==> src/rtl/wb_arbiter.sv <==
// Register-file write-port arbiter: ALU results have fixed priority, and MDU
// results wait in a small FIFO that drains whenever the ALU leaves the port idle.
module wb_arbiter #(
    parameter int DEPTH = 4,
    parameter int AW    = 5,
    parameter int DW    = 32
) (
    input  logic                     clk,
    input  logic                     rst_n,
    input  logic                     alu_valid,
    input  logic [AW-1:0]            alu_reg,
    input  logic [DW-1:0]            alu_data,
    input  logic                     mdu_valid,
    output logic                     mdu_ready,
    input  logic [AW-1:0]            mdu_reg,
    input  logic [DW-1:0]            mdu_data,
    input  logic [AW-1:0]            chk_reg,
    output logic                     chk_hit,
    output logic                     RegWr,
    output logic [AW-1:0]            W_Reg,
    output logic [DW-1:0]            W_data,
    output logic [$clog2(DEPTH):0]   count
);
    localparam int PW = $clog2(DEPTH);

    logic [AW-1:0] fifo_reg  [DEPTH];
    logic [DW-1:0] fifo_data [DEPTH];
    logic [PW-1:0] rd_ptr_reg;
    logic [PW-1:0] wr_ptr_reg;
    logic [PW:0]   count_reg;

    logic alu_take;
    logic push;
    logic pop;
    logic [DEPTH-1:0] hit_vec;

    assign mdu_ready = (count_reg < (PW+1)'(DEPTH));
    assign alu_take  = alu_valid && (alu_reg != '0);
    // Index-0 MDU results complete the handshake but are never stored.
    assign push      = mdu_valid && mdu_ready && (mdu_reg != '0);
    assign pop       = !alu_take && (count_reg != '0);
    assign count     = count_reg;

    // A slot is live when its distance from the head is below the occupancy.
    generate
        for (genvar gi = 0; gi < DEPTH; gi++) begin : g_hit
            logic [PW-1:0] offset;
            assign offset      = PW'(gi) - rd_ptr_reg;
            assign hit_vec[gi] = ({1'b0, offset} < count_reg) && (fifo_reg[gi] == chk_reg);
        end
    endgenerate

    assign chk_hit = (|hit_vec) && (chk_reg != '0);

    always_ff @(posedge clk) begin
        if (push) begin
            fifo_reg[wr_ptr_reg]  <= mdu_reg;
            fifo_data[wr_ptr_reg] <= mdu_data;
        end
    end

    always_ff @(posedge clk or negedge rst_n) begin
        if (!rst_n) begin
            rd_ptr_reg <= '0;
            wr_ptr_reg <= '0;
            count_reg  <= '0;
        end else begin
            if (push) wr_ptr_reg <= wr_ptr_reg + 1'b1;
            if (pop)  rd_ptr_reg <= rd_ptr_reg + 1'b1;
            case ({push, pop})
                2'b10:   count_reg <= count_reg + 1'b1;
                2'b01:   count_reg <= count_reg - 1'b1;
                default: count_reg <= count_reg;
            endcase
        end
    end

    // W_Reg/W_data keep their last value in idle cycles; only RegWr drops.
    always_ff @(posedge clk or negedge rst_n) begin
        if (!rst_n) begin
            RegWr  <= 1'b0;
            W_Reg  <= '0;
            W_data <= '0;
        end else if (alu_take) begin
            RegWr  <= 1'b1;
            W_Reg  <= alu_reg;
            W_data <= alu_data;
        end else if (pop) begin
            RegWr  <= 1'b1;
            W_Reg  <= fifo_reg[rd_ptr_reg];
            W_data <= fifo_data[rd_ptr_reg];
        end else begin
            RegWr  <= 1'b0;
        end
    end
endmodule

==> config.mk <==
export PLATFORM = asap7
export DESIGN_NAME = wb_arbiter
export DESIGN_NICKNAME = d
export VERILOG_FILES = /design/src/rtl/wb_arbiter.sv
export SDC_FILE = /design/constraint.sdc
export NUM_CORES = 1
export LEC_CHECK = 0
export BUFFER_PORTS_ARGS = -buffer_cell BUFx2_ASAP7_75t_R
export CORE_ASPECT_RATIO = 1.5
export CORE_UTILIZATION = 50
export CORNER = WC
export DETAILED_ROUTE_END_ITERATION = 10
export PLACE_DENSITY_LB_ADDON = 0.05
export SLEW_MARGIN = 20
export SYNTH_ARGS = -nofsm -noshare
export SYNTH_HDL_FRONTEND = slang
export SYNTH_SLANG_ARGS = --single-unit
==> constraint.sdc <==
# times in ps, capacitances in fF
create_clock -name clk -period 640 [get_ports clk]
set_clock_uncertainty 10 [all_clocks]
set_input_delay 32 -clock clk [delete_from_list [all_inputs] [get_ports clk]]
set_output_delay 32 -clock clk [all_outputs]
set_load 1 [all_outputs]
== Word level (Yosys, flattened, before mapping) ==
Memories as Yosys holds them, arrays and structs flattened.
Index checks and enable logic that the tools add are counted.

* Memories kept: 2
* Output and inout port bits: 43
* Memory bits (writable): 148
* Register bits: 45

{| class="wikitable"
|+ Memories
! memory !! depth !! bits a word !! read ports !! clocked after Yosys merged registers in !! wr ports !! RTL line !! source
|-
| fifo_data || 4 || 32 || 1 || 0 || 1 || 27 || <nowiki>logic [DW-1:0] fifo_data [DEPTH];</nowiki>
|-
| fifo_reg || 4 || 5 || 5 || 0 || 1 || 26 || <nowiki>logic [AW-1:0] fifo_reg [DEPTH];</nowiki>
|}

* Reductions and logical operators: 17
* Eq/ne operators: 6
* Add/sub/neg operators: 8
* Mux-type cells: 9
* Magnitude comparators: 5

{| class="wikitable"
|+ Operators with widths
! kind !! count
|-
| $mux 32 || 2
|-
| $eq 5x5->1 || 4
|-
| $reduce_bool 5->1 || 3
|-
| $lt 2x3->1 || 4
|-
| $mux 5 || 2
|-
| $logic_and 1x1->1 || 9
|-
| $pmux 3 s2 || 1
|-
| $add 2x1->2 const B || 2
|-
| $mux 1 || 4
|-
| $reduce_bool 2->1 || 2
|-
| $reduce_or 4->1 || 1
|-
| $sub 1x2->2 const A || 2
|-
| $sub 2x2->2 const A || 2
|-
| $add 3x1->3 const B || 1
|-
| $lt 3x3->1 const B || 1
|-
| $reduce_bool 3->1 || 1
|-
| $sub 3x1->3 const B || 1
|-
| $eq 2x1->1 const B || 1
|-
| $eq 2x2->1 const B || 1
|-
| $logic_not 1->1 || 1
|}

== Logic depth before layout (Yosys ltp) ==
Gate-level depths: netlist (run 1).

* Depth after elaboration: 6
* Mapped depth: 8

== Worst setup path after synthesis (run 1) ==
OpenSTA, ideal clock, no wires.

* Path type: reg-to-reg
* Start point: reg count_reg[2], in the netlist count[2]
* End point: reg W_data[1]
* Path slack: 231.5 ps
* Setup time: 34.8 ps
* Clock period less this slack: 408.5 ps
* Data arrival time: 363.7 ps
* Cell stages (with the launch flop): 8
* Required time: 595.2 ps
* Path buffers: 3
* Cell sequence: DFFASRHQNx1 > BUFx2 > AND3x1 > BUFx3 > BUFx2 > OR3x1 > AND3x1 > AO21x1

* Longest elaborated chain between the ends: 3

{| class="wikitable"
|+ Ends and longest elaborated chain
! item !! RTL line !! source
|-
| start, declared || 30 || <nowiki>logic [PW:0] count_reg;</nowiki>
|-
| start signal, assigned || 71 || <nowiki>2'b10: count_reg <= count_reg + 1'b1;</nowiki>
|-
| start signal, assigned || 72 || <nowiki>2'b01: count_reg <= count_reg - 1'b1;</nowiki>
|-
| start signal, assigned || 73 || <nowiki>default: count_reg <= count_reg;</nowiki>
|-
| $reduce_bool 3->1 || 41 || <nowiki>assign pop = !alu_take && (count_reg != '0);</nowiki>
|-
| $logic_and 1x1->1 || 41 ||
|-
| $reduce_bool 2->1 (no source line) || -- ||
|-
| end signal, assigned || 87 || <nowiki>W_data <= alu_data;</nowiki>
|-
| end signal, assigned || 91 || <nowiki>W_data <= fifo_data[rd_ptr_reg];</nowiki>
|-
| end, declared || 21 || <nowiki>output logic [DW-1:0] W_data,</nowiki>
|}

No other way between the ends.
A chain may end at the register's enable or synchronous reset.

== Worst setup path in the final report (run 1) ==
* Start point: reg rd_ptr_reg[0]
* End point: out chk_hit

* Longest elaborated chain between the ends: 5
* Elaborated cells between the ends (all ways): 14
* Those cells by class: 4 x add/sub; 4 x order compare; 6 x reduce/logical

{| class="wikitable"
|+ Ends and longest elaborated chain
! item !! RTL line !! source
|-
| start, declared || 28 || <nowiki>logic [PW-1:0] rd_ptr_reg;</nowiki>
|-
| start signal, assigned || 69 || <nowiki>if (pop) rd_ptr_reg <= rd_ptr_reg + 1'b1;</nowiki>
|-
| $sub 1x2->2 / $sub 2x2->2 (equally long branches) || 48 || <nowiki>assign offset = PW'(gi) - rd_ptr_reg;</nowiki>
|-
| $lt 2x3->1 || 49 || <nowiki>assign hit_vec[gi] = ({1'b0, offset} < count_reg) && (fifo_reg[gi] == chk_reg);</nowiki>
|-
| $logic_and 1x1->1 || 49 ||
|-
| $reduce_or 4->1 (*) || 53 || <nowiki>assign chk_hit = (|hit_vec) && (chk_reg != '0);</nowiki>
|-
| $logic_and 1x1->1 (*) || 53 ||
|-
| end, declared || 18 || <nowiki>output logic chk_hit,</nowiki>
|}

Every way passes the cells marked *; elsewhere a longest branch is shown, timed or not.

==> results.toml, run 1 <==
[outcome]
status = "completed"

[clock_tree]
cts_buffers = 17
root_buffer = "BUFx4"
cts_sinks = 193
cts_buffer_depth = 2
htree_num_levels = 4
path_clk_slew_ps = 25
cts_tree = "done"
clock_latency_ps = 129
cts_setup_buffers = 0

[final_layout]
fin_nets = 1563
nFillCells = 1512
drive_gt1_share_pct = 43.6
final_common_cell = "BUFx2"
largest_register_ffs = 128
final_cell_mix = "437 x BUFx2, 150 x NOR2x1, 148 x DFFHQNx1"
finalNonFillerCells = 1643
final_area_um2 = 174
area_delta_synth_final_pct = 25.9
n_antenna_cell = 0

[grt]
first_global_vias = 9802
grt_pass1_wl_um = 4700
globalRouteTotalUtil_pct = 10.4
grt_max_degree = 56
overflow = 0

[die]
fp-row-count = 75
pin_count = 126
start_util_pct = 50.4
die_w_um = 15.6
fp.dieH_um = 22.3
core_um2 = 273
die-area_um2 = 348

[sta]
finalCritPeriodShare_pct = 91.4
hold_ws_ps = 8.46
hold_viol_final = 0
maxSlewViolCount = 0
fin_crit_ps = 585
setup_viol = 0
worst_slew_pin_slew_ps = 228
tns_ps = 0
rsz0062_at_grt = "no"
slew_headroom_pct = 28.9
fmax_mhz = 1710

[worst_setup_path]
critPathTopFamily = "compound AO/OA/AOI/OAI gates"
cp_max_fo = 42
cp-end-kind = "output port"
path_cells = "BUFx3 -> NOR2x1 -> AO221x1 -> AOI21x1 -> AO21x1 -> OA21x2 -> BUFx2"
worstSetupPathType = "reg -> out"
cp.buffers_inverters = 2
start_kind = "flip-flop"
crit_required_ps = 598
slowest_stage = "DFFASRHQNx1"
critical-path-max-stage-delay_ps = 107
cp.arrival_ps = 543

[synth]
ys_seq_area_share_pct = 43.7
synth.avg_cell_area_um2 = 0.131
synth.top_cell.area_share_pct = 31.3
synth_area_um2 = 138
yosys.area.top_type = "DFFHQNx1"
ys_seq_elements = 193
netlist_instances = 1049
synth_cell_type_count = 31
synth.area.top_cells = "DFFHQNx1 31%, DFFASRHQNx1 12%, NOR2x1 9.5%"
yosys_warnings = 1

[flow_run]
maxCapViolations = 0

[power]
power_density_mw_per_mm2 = 9620
power_w = 0.00167
ir_drop_v = 0.00273
leakage_nw = 1810

[placed_design]
hpwl_um = 1770
placed_cells = 1313
placed_area_um2 = 146
gp_congestion = 0.526
port-buffer-count = 125

[routing]
totalWireLength_um = 2940
post-route-drc-count = 0
avgViaCountPerCell = 6.26
detail_route.first_pass.iterations = 4
detail-route-antenna-nets = 0
drtIter0Drc = 221
wl_per_cell_um = 1.79
via_count = 10300

[min_path]
hp-class = "in -> reg"
==> worst min-delay path, cell delays in order <==
cell	delay [ps]
BUFx2	23
BUFx2	31
BUFx2	29
AO32x1	28
BUFx2	27
==> synth_stat cells (all sizes together) <==
cell type    n
INV        120
XNOR2       21
AO32         1
AO21       192
OA21         4
NOR2       150
OAI21        1
AOI22        1
OR3         37
DFFHQN     148
AND3        41
AO221        1
OR5          6
OR2          2
XOR2         5
OA211       74
MAJ          2
AOI21        2
TIEHI        1
DFFASRHQN   45
NAND2      116
BUF         77
AND2         1
AND5         1
==> where the power goes <==
| group | total (W) | switching [W] | internal (W) |
|---|---|---|---|
| Combinational | 0.000780 | 0.000305 | 0.000474 |
| Clock | 0.000230 | 0.0000958 | 0.000134 |
| Sequential | 0.000661 | 0.000118 | 0.000542 |
==> per-stage QoR <==
step,utilization [%],worst slack (ps)
after floorplan,-,232
after global placement,53.6,155
after detailed placement,53.6,151
after CTS,62.8,21.9
after global routing,63.5,18.9
final,63.5,55.1
==> kinds of logic after synthesis <==
kind of cell | Yosys count | share of synthesized area (%)
flip-flops | 193 | 43.7
buffers and inverters | 197 | 10.4
AND/OR/NAND/NOR | 354 | 22.7
adder cells (fa/ha/maj) | 2 | 0.190
XOR/XNOR | 26 | 3.02
other | 1 | 0.0317
AO/OA/AOI/OAI | 276 | 19.9
==> per-layer routing <==
layer | wire length (um) | global-route usage [%]
M3 | 1540 | 22.7
M7 | 0 | 0
M6 | 0 | 0
M4 | 189 | 2.09
M5 | 94 | 3.45
M2 | 1110 | 22.5
==> cell type report <==
class | count | area [um^2] | share of cell area (%)
Inverter | 120 | 5.26 | 3.03
Timing Repair Buffer | 445 | 33.1 | 19.0
Sequential cell | 193 | 60.2 | 34.7
Clock inverter | 1 | 0.0729 | 0.0420
Tie cell | 45 | 1.97 | 1.13
Multi-Input combinational cell | 658 | 63.2 | 36.4
Tap cell | 150 | 4.37 | 2.52
Clock buffer | 31 | 5.47 | 3.15
==> repair_timing <==
action	CTS	global route
hold endpoints to repair	212	28
setup endpoints to repair	0	1
hold buffers	270	28
resized for setup	0	1
==> worst paths after layout <==
| check | startpoint | slack (ps) | endpoint | cells past startpoint |
|---|---|---|---|---|
| max | rd_ptr_reg[0]$_DFFE_PN0P_ | 55 | chk_hit | 7 |
| min | alu_reg[0] | 8 | W_Reg[0]$_DFFE_PN0P_ | 5 |
| max reg2reg | count[0]$_DFFE_PN0P_ | 128 | W_data[28]$_DFFE_PN0P_ | 6 |
| min reg2reg | fifo_data[0][8]$_DFFE_PP_ | 92 | fifo_data[0][8]$_DFFE_PP_ | 2 |
| max in group asynchronous | rst_n | 535 | W_data[25]$_DFFE_PN0P_ | 5 |
| min in group asynchronous | rst_n | 20 | W_data[7]$_DFFE_PN0P_ | 5 |
(Power assumes the default switching activity.)
==> inputs of run 2 (changes only) <==
--- a/config.mk
+++ b/config.mk
@@ -5,8 +5,10 @@
 export SDC_FILE = /design/constraint.sdc
 export NUM_CORES = 1
 export LEC_CHECK = 0
+export ABC_AREA = 1
 export BUFFER_PORTS_ARGS = -buffer_cell BUFx2_ASAP7_75t_R
 export CORE_ASPECT_RATIO = 1.5
+export CORE_MARGIN = 0.5
 export CORE_UTILIZATION = 50
 export CORNER = WC
 export DETAILED_ROUTE_END_ITERATION = 10
==> run 2 against run 1 <==
Against the previous run:
- cell area is 2.5% higher
- combinational power is 6.9% lower
- die area is 8.0% lower
- synthesized cell count stayed put
- via count is 1.4% higher
- non-clock buffer count is 3 lower
- sequential power is 7.4% lower
- first-iteration DRC count is 44% lower
- area after synthesis is 3.1% higher
- register-to-register slack worse by 85 ps
- maximum frequency is 3.5% lower
- critical path depth is 1 higher
- critical path type unchanged
- largest cell class unchanged
- largest power group unchanged
==> results.toml, run 2 <==
[synth]
synth.top_cell.area_share_pct = 30.4
synth_cell_type_count = 33
synth_area_um2 = 142
ys_seq_elements = 193
ys_async_sr_fraction_pct = 23.3
ys_seq_area_share_pct = 42.4
yosys.area.top_type = "DFFHQNx1"
netlist_instances = 1049
synth.avg_cell_area_um2 = 0.136
synthFlopType = "DFFHQNx1"
yosys_warnings = 1
synth_commonest_cells = "155 x AO21x1, 148 x DFFHQNx1, 129 x NOR2x1"
synth.area.top_cells = "DFFHQNx1 30%, DFFASRHQNx1 12%, AO21x1 9.5%"
synth_most_common_cell = "AO21x1"

[clock_tree]
cts_setup_buffers = 0
cts_buffers = 17
cts_tree = "done"
root_buffer = "BUFx4"
path_clk_slew_ps = 27
clock_latency_ps = 127
htree_num_levels = 4
cts_sinks = 193
cts_buffer_depth = 2

[grt]
overflow = 0
grt_pass1_wl_um = 4680
first_global_vias = 9932
grt_max_degree = 55
globalRouteTotalUtil_pct = 11.6

[routing]
routed-wl-m3_um = 1610
via_count = 10400
detail-route-antenna-nets = 0
wl_per_cell_um = 1.78
avgViaCountPerCell = 6.32
route.layer.m2.wl_um = 1080
wl_m4_um = 179
totalWireLength_um = 2930
drtIter0Drc = 124
post-route-drc-count = 0
detail_route.first_pass.iterations = 4

[final_layout]
n_antenna_cell = 0
area_delta_synth_final_pct = 25.2
largest_register_ffs = 128
fin_nets = 1567
drive_gt1_share_pct = 39.5
utilization_pct = 63.2
regArea_um2 = 60.2
nFillCells = 1583
final_common_cell = "BUFx2"
multiInputGateArea_um2 = 67.8
final_cell_mix = "428 x BUFx2, 155 x AO21x1, 148 x DFFHQNx1"

[sta]
rsz0062_at_grt = "no"
setup_viol = 0
fin_crit_ps = 606
hold_viol_final = 0
finalCritPeriodShare_pct = 94.7
tns_ps = 0
worst_slew_pin_slew_ps = 230
setup_ws_ps = 33.7
slew_headroom_pct = 28.2
fmax_mhz = 1650
maxSlewViolCount = 0

[power]
power_density_mw_per_mm2 = 8740
p_sw_w = 0.000540
p_comb_share_pct = 46.6
p_int_w = 0.00101
power_w = 0.00156
sw_frac_of_total_pct = 34.7
clkPwrFrac_pct = 14.0
leakage_nw = 1950
power_frac_seq_pct = 39.3
ir_drop_v = 0.00245

[worst_setup_path]
worst-r2r-setup-slack_ps = 43
cp-startpoint = "rd_ptr_reg[0]$_DFFE_PN0P_"
timing.rr.start = "count[1]$_DFFE_PN0P_"
cp.arrival_ps = 564
crit_path_end = "chk_hit"
cp_max_fo = 53
cp-end-kind = "output port"
worstSetupPathType = "reg -> out"
crit_required_ps = 598
start_kind = "flip-flop"
rr_worst_depth = 10
r2r_end = "W_data[29]$_DFFE_PN0P_"

[placed_design]
gp_congestion = 0.544
port-buffer-count = 125
hpwl_um = 1890
place_worst_setup_slack_ps = 106

[die]
fp.dieH_um = 21.7
core_um2 = 281
die-area_um2 = 320
pin_count = 126
fp-row-count = 76
die_w_um = 14.8
start_util_pct = 50.5

[flow_run]
maxCapViolations = 0

[outcome]
status = "completed"

[min_path]
hp-class = "in -> async"
==> run 2: changes by cell type after synthesis, sizes merged, moves of 7 or more <==
cell | before | now
AND2 | 1 | 15
AND3 | 41 | 24
AO21 | 192 | 169
AOI21 | 2 | 74
BUF | 77 | 70
NAND2 | 116 | 86
NOR2 | 150 | 132
OA21 | 4 | 48
OA211 | 74 | 0
OAI21 | 1 | 42
OAI22 | 0 | 35
OR3 | 37 | 4
XNOR2 | 21 | 9
XOR2 | 5 | 18
==> run 2: final cells by class <==
class,instances,share of cell area (%)
clock buffer,26,2.63
inverter,117,3.01
timing repair buffer,442,18.6
tie,45,1.11
multi-input combinational,668,38.1
clock inverter,6,0.287
tap,152,2.49
sequential,193,33.8
==> run 2: logic make-up (layout without fill, tap and decap cells) <==
kind of cell    Yosys count  in the layout  share of synthesized area, %
compound gates          372            372                          27.5
simple gates            269            269                          17.1
flops                   193            193                          42.4
buf+inv                 187            591                          9.94
xor+xnor                 27             27                          3.05
other cells               1             45                        0.0308
==> run 2: power groups by stage <==
stage               logic (W)  registers (W)  clock network [W]
finish               0.000726       0.000612           0.000219
floorplan            0.000588       0.000609                  0
CTS                  0.000721       0.000612           0.000222
global route         0.000764       0.000621           0.000230
detailed placement   0.000661       0.000622                  0
global placement     0.000657       0.000621                  0
==> run 2: worst min path at each step <==
stage	endpoint	depth (start not counted)	slack (ps)	from
2_1_floorplan	RegWr$_DFF_PN0_	0	-6	rst_n
3_3_place_gp	W_data[1]$_DFFE_PN0P_	3	58	alu_data[1]
3_5_place_dp	W_data[1]$_DFFE_PN0P_	3	57	alu_data[1]
4_1_cts	fifo_reg[0][0]$_DFFE_PP_	3	-64	mdu_reg[0]
5_1_grt	fifo_data[0][25]$_DFFE_PP_	6	2	mdu_data[25]
6_report	W_data[19]$_DFFE_PN0P_	4	5	rst_n
==> run 2: layer usage <==
layer  part of all wire (%)  up-vias  track usage [%]
M3                       55      421             26.5
M5                      2.2        0             2.92
M1                        -     4244                -
M7                        0        -                0
M2                       37     5681             24.6
M6                        0        0                0
M4                      6.1       75             2.15
==> run 2: critical path: stages, from the launching register on <==
cell,delay (ps)
DFFASRHQNx1,111
BUFx3,103
NAND2x1,57
NOR2x1,30
AO21x1,38
AOI21x1,22
AOI21x1,21
AOI21x1,17
BUFx2,30
==> run 2: through the flow <==
| stage | cell area (um^2) | hold WS, ps | cells |
|---|---|---|---|
| 2_1_floorplan | 144 | -6.25 | 1093 |
| 3_3_place_gp | 151 | 58.0 | 1317 |
| 3_5_place_dp | 151 | 57.1 | 1317 |
| 4_1_cts | 176 | -64.4 | 1622 |
| 5_1_grt | 178 | 2.21 | 1649 |
| 6_report | 178 | 4.57 | 1649 |
==> run 2: timing repair <==
item,4_1_cts,5_1_grt
resized for setup,0,0
endpoints found under the hold margin,212,19
hold buffers,273,25
